<file path="config.mk">
export PLATFORM = asap7
export DESIGN_NAME = uart_tx_fifo
export DESIGN_NICKNAME = d
export VERILOG_FILES = /design/src/rtl/uart_tx_fifo.sv
export SDC_FILE = /design/constraint.sdc
export NUM_CORES = 1
export LEC_CHECK = 0
export ABC_AREA = 1
export BUFFER_PORTS_ARGS = -buffer_cell BUFx2_ASAP7_75t_R
export CAP_MARGIN = 20
export CORE_MARGIN = 1
export CORE_UTILIZATION = 25
export CORNER = WC
export CTS_CLUSTER_DIAMETER = 25
export DETAILED_ROUTE_END_ITERATION = 8
export HOLD_SLACK_MARGIN = 3.0
export MAX_ROUTING_LAYER = M5
export SLEW_MARGIN = 20
export SYNTH_ARGS = -nofsm -noshare
export SYNTH_HDL_FRONTEND = slang
export SYNTH_SLANG_ARGS = --single-unit
</file>
<file path="constraint.sdc">
# times in ps, capacitances in fF
create_clock -name clock -period 593 [get_ports clock]
set_input_delay 59.3 -clock clock [delete_from_list [all_inputs] [get_ports clock]]
set_output_delay 59.3 -clock clock [all_outputs]
set_load 1 [all_outputs]
</file>
<file path="src/rtl/uart_tx_fifo.sv">
// UART transmitter fed by a small write FIFO; frames go out back-to-back, LSB first,
// timed by the shared baud oversample strobe s_tick.
module uart_tx_fifo #(
    parameter int NB_DATA    = 8,
    parameter int SB_TICK    = 16,
    parameter int FIFO_AW    = 2,
    parameter int PARITY_EN  = 0,
    parameter int PARITY_ODD = 0,
    parameter int NB_STOP    = 1
) (
    input  logic               clock,
    input  logic               reset,
    input  logic               s_tick,
    input  logic [NB_DATA-1:0] din,
    input  logic               wr_en,
    output logic               full,
    output logic               empty,
    output logic               tx_busy,
    output logic               tx_done_tick,
    output logic               overflow_tick,
    output logic               tx
);
    // state  | meaning
    // IDLE   | line high, waiting for a queued byte
    // START  | start bit (low) for SB_TICK ticks
    // DATA   | NB_DATA data bits, LSB first
    // PARITY | optional parity bit over the original byte
    // STOP   | NB_STOP stop bits (high), then done pulse
    typedef enum logic [2:0] {IDLE, START, DATA, PARITY, STOP} state_t;

    localparam int  DEPTH      = 2 ** FIFO_AW;
    localparam int  STOP_TICKS = NB_STOP * SB_TICK;
    localparam int  TW         = $clog2(STOP_TICKS + 1);
    localparam int  BW         = $clog2(NB_DATA + 1);
    localparam bit  ODD        = (PARITY_ODD != 0);

    logic [NB_DATA-1:0] mem [DEPTH];
    logic [FIFO_AW-1:0] wr_ptr, rd_ptr;
    logic [FIFO_AW:0]   count, count_n;
    logic               push, pop;

    state_t             state, state_n;
    logic [TW-1:0]      tick_cnt, tick_n;
    logic [BW-1:0]      bit_cnt, bit_n;
    logic [NB_DATA-1:0] shift, shift_n;
    logic [NB_DATA-1:0] data, data_n;
    logic               tx_n, done_n;

    assign push    = wr_en && !full;
    assign tx_busy = (state != IDLE);

    always_comb begin
        count_n = count;
        case ({push, pop})
            2'b10:   count_n = count + 1'b1;
            2'b01:   count_n = count - 1'b1;
            default: count_n = count;
        endcase
    end

    always_ff @(posedge clock) begin
        if (push)
            mem[wr_ptr] <= din;
    end

    // full/empty are registered from the next count so they line up with the pointers
    always_ff @(posedge clock) begin
        if (reset) begin
            wr_ptr        <= '0;
            rd_ptr        <= '0;
            count         <= '0;
            full          <= 1'b0;
            empty         <= 1'b1;
            overflow_tick <= 1'b0;
        end else begin
            if (push)
                wr_ptr <= wr_ptr + 1'b1;
            if (pop)
                rd_ptr <= rd_ptr + 1'b1;
            count         <= count_n;
            full          <= (count_n == (FIFO_AW+1)'(DEPTH));
            empty         <= (count_n == '0);
            overflow_tick <= wr_en && full;
        end
    end

    always_ff @(posedge clock) begin
        if (reset) begin
            state        <= IDLE;
            tick_cnt     <= '0;
            bit_cnt      <= '0;
            shift        <= '0;
            data         <= '0;
            tx           <= 1'b1;
            tx_done_tick <= 1'b0;
        end else begin
            state        <= state_n;
            tick_cnt     <= tick_n;
            bit_cnt      <= bit_n;
            shift        <= shift_n;
            data         <= data_n;
            tx           <= tx_n;
            tx_done_tick <= done_n;
        end
    end

    always_comb begin
        state_n = state;
        tick_n  = tick_cnt;
        bit_n   = bit_cnt;
        shift_n = shift;
        data_n  = data;
        pop     = 1'b0;
        done_n  = 1'b0;
        case (state)
            IDLE: begin
                if (!empty) begin
                    pop     = 1'b1;
                    shift_n = mem[rd_ptr];
                    data_n  = mem[rd_ptr];
                    tick_n  = '0;
                    state_n = START;
                end
            end
            START: begin
                if (s_tick) begin
                    if (tick_cnt == TW'(SB_TICK - 1)) begin
                        tick_n  = '0;
                        bit_n   = '0;
                        state_n = DATA;
                    end else begin
                        tick_n = tick_cnt + 1'b1;
                    end
                end
            end
            DATA: begin
                if (s_tick) begin
                    if (tick_cnt == TW'(SB_TICK - 1)) begin
                        tick_n  = '0;
                        shift_n = shift >> 1;
                        if (bit_cnt == BW'(NB_DATA - 1))
                            state_n = (PARITY_EN != 0) ? PARITY : STOP;
                        else
                            bit_n = bit_cnt + 1'b1;
                    end else begin
                        tick_n = tick_cnt + 1'b1;
                    end
                end
            end
            PARITY: begin
                if (s_tick) begin
                    if (tick_cnt == TW'(SB_TICK - 1)) begin
                        tick_n  = '0;
                        state_n = STOP;
                    end else begin
                        tick_n = tick_cnt + 1'b1;
                    end
                end
            end
            STOP: begin
                if (s_tick) begin
                    if (tick_cnt == TW'(STOP_TICKS - 1)) begin
                        tick_n  = '0;
                        done_n  = 1'b1;
                        state_n = IDLE;
                    end else begin
                        tick_n = tick_cnt + 1'b1;
                    end
                end
            end
            default: state_n = IDLE;
        endcase
    end

    // tx is registered from the next state so the line changes on the same edge as the FSM
    always_comb begin
        tx_n = 1'b1;
        case (state_n)
            START:   tx_n = 1'b0;
            DATA:    tx_n = shift_n[0];
            PARITY:  tx_n = (^data_n) ^ ODD;
            default: tx_n = 1'b1;
        endcase
    end

endmodule
</file>
<file path="asap7_excerpts/config.mk">
# Some lines of asap7/config.mk
# A value set with ?= is a default, which the design's own settings replace.
export DONT_USE_CELLS          = *x1p*_ASAP7* *xp*_ASAP7*
export DONT_USE_CELLS          += SDF* ICG*
export IO_PLACER_H             ?= M4
export IO_PLACER_V             ?= M5
export PLACE_DENSITY ?= 0.60
export MIN_ROUTING_LAYER       ?= M2
export MIN_CLK_ROUTING_LAYER   ?= M4
export MAX_ROUTING_LAYER       ?= M7
</file>
<file path="asap7_excerpts/tech.lef">
# Some lines of asap7/lef/asap7_tech_1x_201209.lef
LAYER M1
  TYPE ROUTING ;
  DIRECTION VERTICAL ;
  PITCH 0.036 ;
  WIDTH 0.018 ;
END M1
LAYER M2
  TYPE ROUTING ;
  DIRECTION HORIZONTAL ;
  WIDTH 0.018 ;
  PITCH 0.045 0.036 ;
END M2
LAYER M3
  TYPE ROUTING ;
  DIRECTION VERTICAL ;
  PITCH 0.036 ;
  WIDTH 0.018 ;
END M3
LAYER M4
  TYPE ROUTING ;
  DIRECTION HORIZONTAL ;
  PITCH 0.048 ;
  WIDTH 0.024 ;
END M4
LAYER M5
  TYPE ROUTING ;
  DIRECTION VERTICAL ;
  PITCH 0.048 ;
  WIDTH 0.024 ;
END M5
LAYER M6
  TYPE ROUTING ;
  DIRECTION HORIZONTAL ;
  PITCH 0.064 ;
  WIDTH 0.032 ;
END M6
LAYER M7
  TYPE ROUTING ;
  DIRECTION VERTICAL ;
  PITCH 0.064 ;
  WIDTH 0.032 ;
  TYPE ROUTING ;
  DIRECTION VERTICAL ;
END M7
# Some lines of asap7/lef/asap7sc7p5t_28_R_1x_220121a.lef
SITE asap7sc7p5t
  CLASS CORE ;
  SIZE 0.054 BY 0.270 ;
END asap7sc7p5t
</file>
<file path="asap7_excerpts/setRC.tcl">
# Some lines of asap7/setRC.tcl
# Resistance in kohm and capacitance in fF, per um of wire. Final timing uses extracted values instead.
set_layer_rc -layer M2 -resistance 4.62311E-02 -capacitance 1.84542E-01
set_layer_rc -layer M3 -resistance 3.63251E-02 -capacitance 1.53955E-01
set_layer_rc -layer M4 -resistance 2.03083E-02 -capacitance 1.89434E-01
set_layer_rc -layer M5 -resistance 1.93005E-02 -capacitance 1.71593E-01
set_layer_rc -layer M6 -resistance 1.18619E-02 -capacitance 1.76146E-01
set_layer_rc -layer M7 -resistance 1.25311E-02 -capacitance 1.47030E-01
set_wire_rc -signal -resistance 3.23151E-02 -capacitance 1.73323E-01
set_wire_rc -clock -resistance 5.13971E-02 -capacitance 1.44549E-01
</file>
<file path="asap7_excerpts/cells.lib">
/* Excerpt of the cell library that the flow read, with its values unchanged. Cells: for some kinds
   of gate, the type with the most total area after synthesis (run 1). It also covers part of the
   worst setup path after synthesis (run 1). Some of that path's arcs have their delay table, with
   only the index points near the path's slews and loads. The other tables are samples, cut to their
   first index points. All files have the units and conditions of the first. Everything else is left
   out. */
/* asap7/lib/NLDM/asap7sc7p5t_AO_RVT_SS_nldm_211120.lib.gz */
library (asap7sc7p5t_AO_RVT_SS_nldm_211120) {
  delay_model : table_lookup;
  capacitive_load_unit (1,ff);
  leakage_power_unit : "1pW";
  time_unit : "1ps";
  voltage_unit : "1V";
  nom_temperature : 100;
  nom_voltage : 0.63;
  operating_conditions (PVT_0P63V_100C) {
    process : 1;
    temperature : 100;
    voltage : 0.63;
  }
  cell (AOI21x1_ASAP7_75t_R) {
    area : 0.11664;
    leakage_power () {
      value : 1808.77;
    }
    pin (Y) {
      direction : output;
      function : "(!A1 * !B) + (!A2 * !B)";
    }
    pin (A1) {
      direction : input;
      capacitance : 1.02945;
    }
    pin (A2) {
      direction : input;
      capacitance : 0.885352;
    }
    pin (B) {
      direction : input;
      capacitance : 1.06635;
    }
  }
}
/* asap7/lib/NLDM/asap7sc7p5t_INVBUF_RVT_SS_nldm_220122.lib.gz */
library (asap7sc7p5t_INVBUF_RVT_SS_nldm_211120) {
  lu_table_template (delay_template_7x7_x1) {
    variable_1 : input_net_transition;
    variable_2 : total_output_net_capacitance;
  }
  cell (BUFx6f_ASAP7_75t_R) {
    area : 0.1458;
    pin (Y) {
      direction : output;
      function : "A";
      timing () {
        related_pin : "A";
        timing_sense : positive_unate;
        timing_type : combinational;
        cell_fall (delay_template_7x7_x1) {
          index_1 ("10, 20, 40");
          index_2 ("5.76, 11.52");
          values ( \
            "28.6431, 34.2268", \
            "32.1925, 37.8381", \
            "39.0962, 44.7122" \
          );
        }
      }
    }
    pin (A) {
      direction : input;
      capacitance : 1.11924;
    }
  }
  cell (INVx1_ASAP7_75t_R) {
    area : 0.04374;
    pin (Y) {
      direction : output;
      function : "!A";
      timing () {
        related_pin : "A";
        timing_sense : negative_unate;
        timing_type : combinational;
        cell_fall (delay_template_7x7_x1) {
          index_1 ("40, 80, 160");
          index_2 ("0.72, 1.44, 2.88");
          values ( \
            "17.9629, 23.5335, 31.9242", \
            "24.2246, 32.2549, 44.0278", \
            "32.7812, 43.8698, 60.0924" \
          );
        }
      }
    }
    pin (A) {
      direction : input;
      capacitance : 0.578766;
    }
  }
}
/* asap7/lib/NLDM/asap7sc7p5t_OA_RVT_SS_nldm_211120.lib.gz */
library (asap7sc7p5t_OA_RVT_SS_nldm_211120) {
  cell (OAI21x1_ASAP7_75t_R) {
    area : 0.11664;
    leakage_power () {
      value : 1909.21;
    }
    pin (Y) {
      direction : output;
      function : "(!A1 * !A2) + (!B)";
    }
    pin (A1) {
      direction : input;
      capacitance : 1.02824;
    }
    pin (A2) {
      direction : input;
      capacitance : 0.874367;
    }
    pin (B) {
      direction : input;
      capacitance : 1.16756;
    }
  }
}
/* asap7/lib/NLDM/asap7sc7p5t_SEQ_RVT_SS_nldm_220123.lib */
library (asap7sc7p5t_SEQ_RVT_SS_nldm_220123) {
  lu_table_template (delay_template_7x7) {
    variable_1 : input_net_transition;
    variable_2 : total_output_net_capacitance;
  }
  power_lut_template (passive_power_template_7x1) {
    variable_1 : input_transition_time;
  }
  cell (DFFHQNx1_ASAP7_75t_R) {
    area : 0.2916;
    leakage_power () {
      value : 3148.24;
    }
    pin (QN) {
      direction : output;
      function : "IQN";
      timing () {
        related_pin : "CLK";
        timing_sense : non_unate;
        timing_type : rising_edge;
        cell_fall (delay_template_7x7) {
          index_1 ("5, 10");
          index_2 ("1.44, 2.88, 5.76, 11.52");
          values ( \
            "77.2515, 90.3294, 109.369, 140.568", \
            "79.0601, 92.1511, 111.196, 142.39" \
          );
        }
      }
    }
    pin (CLK) {
      direction : input;
      capacitance : 0.446638;
      internal_power () {
        when : "(!D * !QN)";
        fall_power (passive_power_template_7x1) {
          index_1 ("5, 10, 20");
          values ( \
            "0.451302, 0.449199, 0.445102" \
          );
        }
      }
    }
    pin (D) {
      direction : input;
      capacitance : 0.524726;
    }
    ff (IQN,IQNN) {
      clocked_on : "CLK";
      next_state : "!D";
    }
  }
}
/* asap7/lib/NLDM/asap7sc7p5t_SIMPLE_RVT_SS_nldm_211120.lib.gz */
library (asap7sc7p5t_SIMPLE_RVT_SS_nldm_211120) {
  lu_table_template (delay_template_7x7_x1) {
    variable_1 : input_net_transition;
    variable_2 : total_output_net_capacitance;
  }
  power_lut_template (power_template_7x7_x1) {
    variable_1 : input_transition_time;
    variable_2 : total_output_net_capacitance;
  }
  cell (NAND2x1_ASAP7_75t_R) {
    area : 0.08748;
    leakage_power () {
      value : 1019.9;
    }
    pin (Y) {
      direction : output;
      function : "(!A) + (!B)";
    }
    pin (A) {
      direction : input;
      capacitance : 0.924899;
    }
    pin (B) {
      direction : input;
      capacitance : 0.924444;
    }
  }
  cell (NAND2x2_ASAP7_75t_R) {
    area : 0.1458;
    pin (Y) {
      direction : output;
      function : "(!A) + (!B)";
      timing () {
        related_pin : "B";
        timing_sense : negative_unate;
        timing_type : combinational;
        cell_rise (delay_template_7x7_x1) {
          index_1 ("20, 40");
          index_2 ("5.76, 11.52");
          values ( \
            "32.0957, 50.7864", \
            "39.4848, 58.0699" \
          );
        }
      }
    }
    pin (A) {
      direction : input;
      capacitance : 1.79122;
    }
    pin (B) {
      direction : input;
      capacitance : 1.91095;
    }
  }
  cell (NOR2x1_ASAP7_75t_R) {
    area : 0.08748;
    leakage_power () {
      value : 1352.53;
    }
    pin (Y) {
      direction : output;
      function : "(!A * !B)";
      timing () {
        related_pin : "A";
        timing_sense : negative_unate;
        timing_type : combinational;
        cell_rise (delay_template_7x7_x1) {
          index_1 ("5, 10, 20");
          index_2 ("1.44, 2.88, 5.76");
          values ( \
            "18.5948, 27.7935, 46.1048", \
            "20.2614, 29.4979, 47.8339", \
            "23.1218, 32.4145, 50.7577" \
          );
        }
      }
      internal_power () {
        related_pin : "B";
        rise_power (power_template_7x7_x1) {
          index_1 ("5, 10");
          index_2 ("0.72, 1.44, 2.88");
          values ( \
            "0.179063, 0.181669, 0.1831", \
            "0.174262, 0.177388, 0.180003" \
          );
        }
      }
    }
    pin (A) {
      direction : input;
      capacitance : 0.940205;
    }
    pin (B) {
      direction : input;
      capacitance : 0.955654;
    }
  }
}
</file>
* Use of the excerpt's cells after synthesis (run 1)
** Instances and area
- DFFHQNx1 :: count 74, area 21.578 µm²
- NOR2x1 :: count 59, area 5.161 µm²
- AOI21x1 :: count 33, area 3.849 µm²
- NAND2x1 :: count 35, area 3.062 µm²
- OAI21x1 :: count 19, area 2.216 µm²
- INVx1 :: count 40, area 1.750 µm²
- BUFx6f :: count 4, area 0.583 µm²
- NAND2x2 :: count 3, area 0.437 µm²
- other types (21) :: count 139, area 13.764 µm²
- total :: count 406, area 52.401 µm²

* Worst setup path after synthesis (run 1), arc by arc
Ideal clock, no wire load.
** Start of the path
- Kind :: reg2reg
- Clock arrival at the launching flip-flop :: 0.0 ps
** Arc by arc
- DFFHQNx1 :: arc CLK -> QN, edges rise -> fall, input slew 0.0 ps, load capacitance 4.03 fF, arc delay 96.1 ps, output arrival 96.1 ps
- AND3x4 :: arc C -> Y, edges fall -> fall, input slew 65.6 ps, load capacitance 3.60 fF, arc delay 64.2 ps, output arrival 160.3 ps
- NAND2x2 :: arc B -> Y, edges fall -> rise, input slew 21.3 ps, load capacitance 7.63 fF, arc delay 38.7 ps, output arrival 198.9 ps
- INVx4 :: arc A -> Y, edges rise -> fall, input slew 69.5 ps, load capacitance 9.35 fF, arc delay 36.1 ps, output arrival 235.0 ps
- BUFx6f :: arc A -> Y, edges fall -> fall, input slew 39.1 ps, load capacitance 5.86 fF, arc delay 38.9 ps, output arrival 273.9 ps
- NOR2x1 :: arc A -> Y, edges fall -> rise, input slew 17.7 ps, load capacitance 2.35 fF, arc delay 28.3 ps, output arrival 302.3 ps
- INVx1 :: arc A -> Y, edges rise -> fall, input slew 41.5 ps, load capacitance 1.45 fF, arc delay 23.9 ps, output arrival 326.2 ps
- NAND2x1 :: arc B -> Y, edges fall -> rise, input slew 24.7 ps, load capacitance 1.20 fF, arc delay 22.3 ps, output arrival 348.5 ps
- OA211x2 :: arc B -> Y, edges rise -> rise, input slew 30.7 ps, load capacitance 0.51 fF, arc delay 41.5 ps, output arrival 389.9 ps
- BUFx2 :: arc A -> Y, edges rise -> rise, input slew 16.7 ps, load capacitance 0.52 fF, arc delay 25.4 ps, output arrival 415.3 ps
** End of the path
- Arrival :: 415.3 ps
- Data required time :: 565.4 ps
- Slack :: 150.2 ps

==> metrics.txt, run 1 <==
Hold Fails Final Rpt 0; fill count 906; row count 53; Post-Syn Instances 406; Net Sw Frac 36.0%; WP buf/inv 1; # DRC 0; final WL 837 um; Synth top cells by count DFFHQNx1, NOR2x1, INVx1; upper clock frequency limit 2010 MHz; ys async rst share 0%; Critical Path RT 662 ps; M2 Wirelength 382 um; Worst Path Arrival 566 ps; largest cells by area after synthesis DFFHQNx1, NOR2x1, AOI21x1, NAND2x1, AO21x1; WL per Instance 1.55 um; DR iter-0 viols 84; Via Count 3225; largest fanout on the critical path 18; nets 441; worst hold path class input port to flip-flop; CTS tree done; critical path's largest stage delay 112 ps; area of the multi-input gates 27.0 um^2; post-DP HPWL 598 um; Total Routing Usage GR 5.22%; post-synth top area share 41.2%; Worst Path Class, Setup flip-flop to flip-flop; n_diodes 0; Clock Power Share 13.4%; run status completed; Port Buf Inserts 17; cell area after layout 57.6 um^2; flops & latches, synth 74; Setup crit start kind flip-flop; MaxCap Viol Count 0; share of layout cells above drive strength 1 23.6%; Synth Cell Area 52.4 um^2; grt total ovfl 0; Clk pin slew, worst setup/hold paths 34 ps; Initial Utilization 25.4%; vias in the first global route 3202; M4 routed WL 35 um; Worst setup EP type flip-flop; RSZ-0062 raised after global routing false; Layout Skew 5.73 ps; clock sinks 74; pins over their slew limit 0; PwrDens 8750 nW/um^2; YS warnings 1; total CTS buffers 9; Die Area 271 um^2; unique cell type count in the Yosys netlist 29; P_sw 0.182 mW; register area 21.6 um^2; main combinational cell family by area after synthesis simple AND/OR/NAND/NOR gates; P_int 0.322 mW; DR WL M3 400 um; Setup TNS 0 ps; Final setup viols 0; cts repair resizes 0; clock buffer depth 2; min cycle time layout 497 ps; Largest delay share family, worst path simple AND/OR/NAND/NOR gates; leading area contributor after synthesis DFFHQNx1; syn_nets 418; headroom to the max-slew limit 27.0%; placement-stage cell area 55.2 um^2; combinational power share 43.0%; fin crit share 83.8%; Max IR drop VDD 1.81 mV; I/O Pins 18; Initial DRT Pass Iterations 4; root buf cell BUFx4; synthesis-to-layout area growth 9.88%; Compound-Gate Fraction of Synth Area 23.4%; Slew @ Worst Pin 234 ps; Leak 636 nW; post-synthesis average cell area 0.129 um^2; sequential area share after synthesis 41.2%; via density per instance 5.98; Die X 16.5 um; most common cell in the synthesized netlist DFFHQNx1; ANT nets after route 0; fraction of the mapped netlist area in adder cells 0%; first-pass GRT wire length 1410 um; total core area 206 um^2; Most used DFF post-synth DFFHQNx1; largest net degree at the start of global routing 25; DIE HEIGHT 16.5 um; Critical-path top delay cell DFFHQNx1; H-tree Lvls 3; CP Cell Sequence AND3x4, NAND2x2, INVx4, AOI21x1, XOR2x2, XOR2x1, AND2x2, OAI21x1; post-synthesis xor/xnor area fraction 2.53%; post-synthesis simple-gate area fraction 25.6%; worst skew pair latency 90 ps; GPL Wtd Cong 0.574; Reg power frac 43.7%
placed cells by master, fill, tap and decap left out, types with 2 or more instances in the layout:
cell type / synthesis / final
DFFHQNx1: 74 / 74
NOR2x1: 59 / 59
INVx1: 40 / 40
NAND2x1: 35 / 35
AOI21x1: 33 / 33
AO21x1: 32 / 32
BUFx2: 12 / 32
AND2x2: 20 / 20
OAI21x1: 19 / 19
OA21x2: 18 / 18
AND3x1: 16 / 16
BUFx4: 0 / 9
AO32x1: 8 / 8
OR3x1: 5 / 5
XOR2x2: 5 / 5
INVx2: 3 / 3
NAND2x2: 3 / 3
XOR2x1: 3 / 3
BUFx4f: 0 / 3
NOR2x2: 2 / 2
NAND3x1: 2 / 2
AOI211x1: 2 / 2
INVx3: 0 / 2
state kept, by name, indices dropped and copies added (netlist names), named ones only:
name / count
bit_cnt: 4
count: 3
data: 8
empty: 1
full: 1
mem: 32
overflow_tick: 1
rd_ptr: 2
shift: 8
state: 3
tick_cnt: 5
tx: 1
tx_done_tick: 1
wr_ptr: 2
metal layers:
layer / GRT usage, % / share of wire, %
M7: - / 0
M6: - / 0
M5: 0.977 / 2.3
M4: 1.40 / 4.2
M3: 7.95 / 48
M2: 9.20 / 46
tightest hold or removal path, stage by stage:
cell    delay (ps)
BUFx2           23
BUFx2           29
AND3x1          25
metrics by stage:
stage / std cells / utilization (%) / hold slack, ps / total power [mW] / setup WS (ps)
finish: 539 / 27.9 / 21.4 / 0.504 / 96.0
global route: 539 / 27.9 / 15.3 / 0.524 / 80.1
CTS: 535 / 27.7 / 3.14 / 0.508 / 95.7
detailed placement: 513 / 26.8 / 87.6 / 0.442 / 97.7
global placement: 513 / 26.8 / 87.6 / 0.439 / 110
floorplan: 406 / - / 64.3 / 0.424 / 150
kinds of logic (layout without fill, tap and decap cells):
family | count (synthesis) | after routing
simple gates | 146 | 146
flops | 74 | 74
xor+xnor | 8 | 8
compound gates | 114 | 114
buf+inv | 64 | 91
power groups by stage:
stage	Clock, mW	Sequential, mW	Combinational, mW
global route	0.0724	0.222	0.229
global placement	0	0.225	0.214
CTS	0.0692	0.220	0.218
floorplan	0	0.223	0.201
detailed placement	0	0.225	0.217
finish	0.0674	0.220	0.216
final timing paths:
path,from,endpoint,depth (start not counted),slack (ps)
worst max-delay path,state[2],tx,8,96
worst min-delay path,wr_en,overflow_tick,3,21
worst max register to register,state[2],tx,8,96
worst min register to register,bit_cnt[1],bit_cnt[1],1,88
what timing repair did:
| action | CTS | global route |
|---|---|---|
| setup buffers | 0 | 0 |
| hold buffers | 7 | 2 |
| endpoints found under the hold margin | 13 | 5 |
layout make-up:
type / count / area share (%)
multi-input combinational: 268 / 46.9
clock inverter: 2 / 0.253
inverter: 44 / 3.49
tap: 106 / 5.37
sequential: 74 / 37.5
timing repair buffer: 32 / 4.25
clock buffer: 13 / 2.25
No activity file was read; power rests on OpenSTA's default activity.
==> run 2: changes to the inputs <==
--- a/config.mk
+++ b/config.mk
@@ -5,7 +5,7 @@
 export SDC_FILE = /design/constraint.sdc
 export NUM_CORES = 1
 export LEC_CHECK = 0
-export ABC_AREA = 1
+export ABC_AREA = 0
 export BUFFER_PORTS_ARGS = -buffer_cell BUFx2_ASAP7_75t_R
 export CAP_MARGIN = 20
 export CORE_MARGIN = 1
==> constraint.sdc (replaced) <==
# times in ps, capacitances in fF
create_clock -name clock -period 445 [get_ports clock]
set_input_delay 44.5 -clock clock [delete_from_list [all_inputs] [get_ports clock]]
set_output_delay 44.5 -clock clock [all_outputs]
set_load 1 [all_outputs]
==> run 2 against run 1 <==
Core utilization is 1.1 points higher. Die area up 0.12%. Wire length increased by 6.1%. Via count grew 0.71%. Non-clock buffer count increased by 23. Flip-flop and latch count is the same. Largest cell class unchanged.
==> metrics.txt, run 2 <==
run status completed (unchanged); unique cell type count in the Yosys netlist 32 (was 29); Leak 677 nW (was 636 nW); sequential area share after synthesis 41.1% (was 41.2%); first-pass GRT wire length 1480 um (was 1410 um); leading cell types in the layout, fill and taps excluded DFFHQNx1, BUFx2, NOR2x1 (was DFFHQNx1, NOR2x1, INVx1); Synth Cell Area 52.5 um^2 (was 52.4 um^2); Post-Syn Instances 397 (was 406); fin crit share 99.1% (was 83.8%); ys async rst share 0% (unchanged); CTS tree done (unchanged); post-synth top area share 41.1% (was 41.2%); root buf cell BUFx4 (unchanged); total CTS buffers 9 (unchanged); Placed Cells 524 (was 513); Worst setup EP type flip-flop (unchanged); most common cell in the synthesized netlist DFFHQNx1 (unchanged); Slew @ Worst Pin 155 ps (was 234 ps); Final setup viols 0 (unchanged); YS warnings 1 (unchanged); GPL Wtd Cong 0.579 (was 0.574); PwrDens 12300 nW/um^2 (was 8750 nW/um^2); Max IR drop VDD 2.45 mV (was 1.81 mV); grt total ovfl 0 (unchanged); min cycle time layout 441 ps (was 497 ps); fill count 913 (was 906); max reg flops 32 (unchanged); final cell count without fillers 552 (was 539); Most used DFF post-synth DFFHQNx1 (unchanged); synthesis-to-layout area growth 14.0% (was 9.88%); RSZ-0062 raised after global routing true (was false); largest fanout on the critical path 13 (was 18); post-DP HPWL 651 um (was 598 um); row count 53 (unchanged); MaxCap Viol Count 0 (unchanged); Port Buf Inserts 17 (unchanged); n_diodes 0 (unchanged); WL per Instance 1.61 um (was 1.55 um); headroom to the max-slew limit 51.4% (was 27.0%); Initial DRT Pass Iterations 3 (was 4); ANT nets after route 0 (unchanged); leading area contributor after synthesis DFFHQNx1 (unchanged); Setup TNS 0 ps (unchanged); Critical Path RT 523 ps (was 662 ps); final WL 888 um (was 837 um); post-synthesis average cell area 0.132 um^2 (was 0.129 um^2); Clk pin slew, worst setup/hold paths 39 ps (was 34 ps); upper clock frequency limit 2270 MHz (was 2010 MHz); Worst Path Arrival 519 ps (was 566 ps); DR iter-0 viols 27 (was 84); worst hold path class input port to flip-flop (unchanged); Die Area 272 um^2 (was 271 um^2); H-tree Lvls 3 (unchanged); Die X 16.5 um (about the same); Hold Fails Final Rpt 0 (unchanged); # DRC 0 (unchanged); largest cells by area after synthesis DFFHQNx1, NOR2x1, AO21x1, OA21x2, AND2x2 (was DFFHQNx1, NOR2x1, AOI21x1, NAND2x1, AO21x1); top flop regs mem (32), data (8), shift (8) (unchanged); flop-to-flop setup slack 4 ps (was 96 ps); Worst Path Class, Setup flip-flop to flip-flop (unchanged); syn_nets 409 (was 418); largest net degree at the start of global routing 22 (was 25); Biggest register mem (unchanged); Synth top cells by count DFFHQNx1, NOR2x1, INVx1 (unchanged); Via Count 3248 (was 3225); pins over their slew limit 0 (unchanged); total core area 206 um^2 (unchanged); most common cell after layout, fill and taps aside DFFHQNx1 (unchanged); clock buffer depth 2 (unchanged); vias in the first global route 3217 (was 3202); Setup crit start kind flip-flop (unchanged); via density per instance 5.88 (was 5.98); I/O Pins 18 (unchanged); clock sinks 74 (unchanged); Initial Utilization 25.4% (about the same); DIE HEIGHT 16.5 um (about the same); flops & latches, synth 74 (unchanged); Layout Skew 7.74 ps (was 5.73 ps); share of layout cells above drive strength 1 36.8% (was 23.6%); worst skew pair latency 96 ps (was 90 ps); nets 453 (was 441); Total Routing Usage GR 5.61% (was 5.22%)
run 2: logic make-up after synthesis:
family / share of synthesized area, %
buffers and inverters: 7.34
XOR/XNOR: 4.78
AND/OR/NAND/NOR: 22.1
AO/OA/AOI/OAI: 24.7
flip-flops: 41.1
run 2: where the power goes:
part	switching (mW)	total (mW)	internal [mW]
clock	0.0571	0.116	0.0591
combinational	0.143	0.327	0.183
sequential	0.0369	0.292	0.255
total	0.237	0.736	0.498
run 2: metal layers:
metal / up-vias / global-route usage, % / wire [um]
M7: - / - / 0
M6: 0 / - / 0
M3: 95 / 8.07 / 415
M2: 1745 / 9.96 / 403
M1: 1390 / - / -
M5: 0 / 1.42 / 20
M4: 18 / 1.71 / 49
run 2: area by class of cell:
type / count / area (um^2) / share of cell area [%]
clock buffer: 12 / 1.63 / 2.73
clock inverter: 4 / 0.365 / 0.609
inverter: 44 / 1.94 / 3.24
multi-input combinational: 257 / 27.1 / 45.2
sequential: 74 / 21.6 / 36.1
tap: 106 / 3.09 / 5.17
timing repair buffer: 55 / 4.17 / 6.97
run 2: repair_timing:
item | 4_1_cts | 5_1_grt
setup endpoints to repair | 1 | 1
setup buffers | 1 | 0
gates resized for setup | 1 | 0
hold buffers | 9 | 2
pin swaps | 1 | 1
hold endpoints to repair | 33 | 4
run 2: stage by stage:
stage / hold WS (ps) / area, um^2 / total power, mW / setup slack, ps / util (%)
global placement: 78.5 / 56.9 / 0.621 / 1.68 / 27.6
finish: 9.66 / 59.8 / 0.736 / 3.92 / 29.0
global route: 3.84 / 59.8 / 0.765 / -9.68 / 29.0
CTS: 6.30 / 59.7 / 0.741 / 1.45 / 28.9
floorplan: 48.4 / 52.5 / 0.590 / 8.25 / -
detailed placement: 79.4 / 56.9 / 0.626 / -2.83 / 27.6
run 2: worst max-delay path, cell delays in order (launching register included):
cell and delay (ps):
DFFHQNx1 93, AND4x2 83, BUFx6f 49, NOR2x1 21, AO31x2 37, XOR2x1 42
XNOR2x1 25, XNOR2x1 34, AO221x1 38
run 2: path summary, 6_finish.rpt:
check / startpoint / to / depth (start not counted)
setup / recovery: state[1] / tx / 8
hold / removal: din[4] / mem[1][4] / 3
setup reg to reg: state[1] / tx / 8
hold reg to reg: bit_cnt[2] / bit_cnt[2] / 1
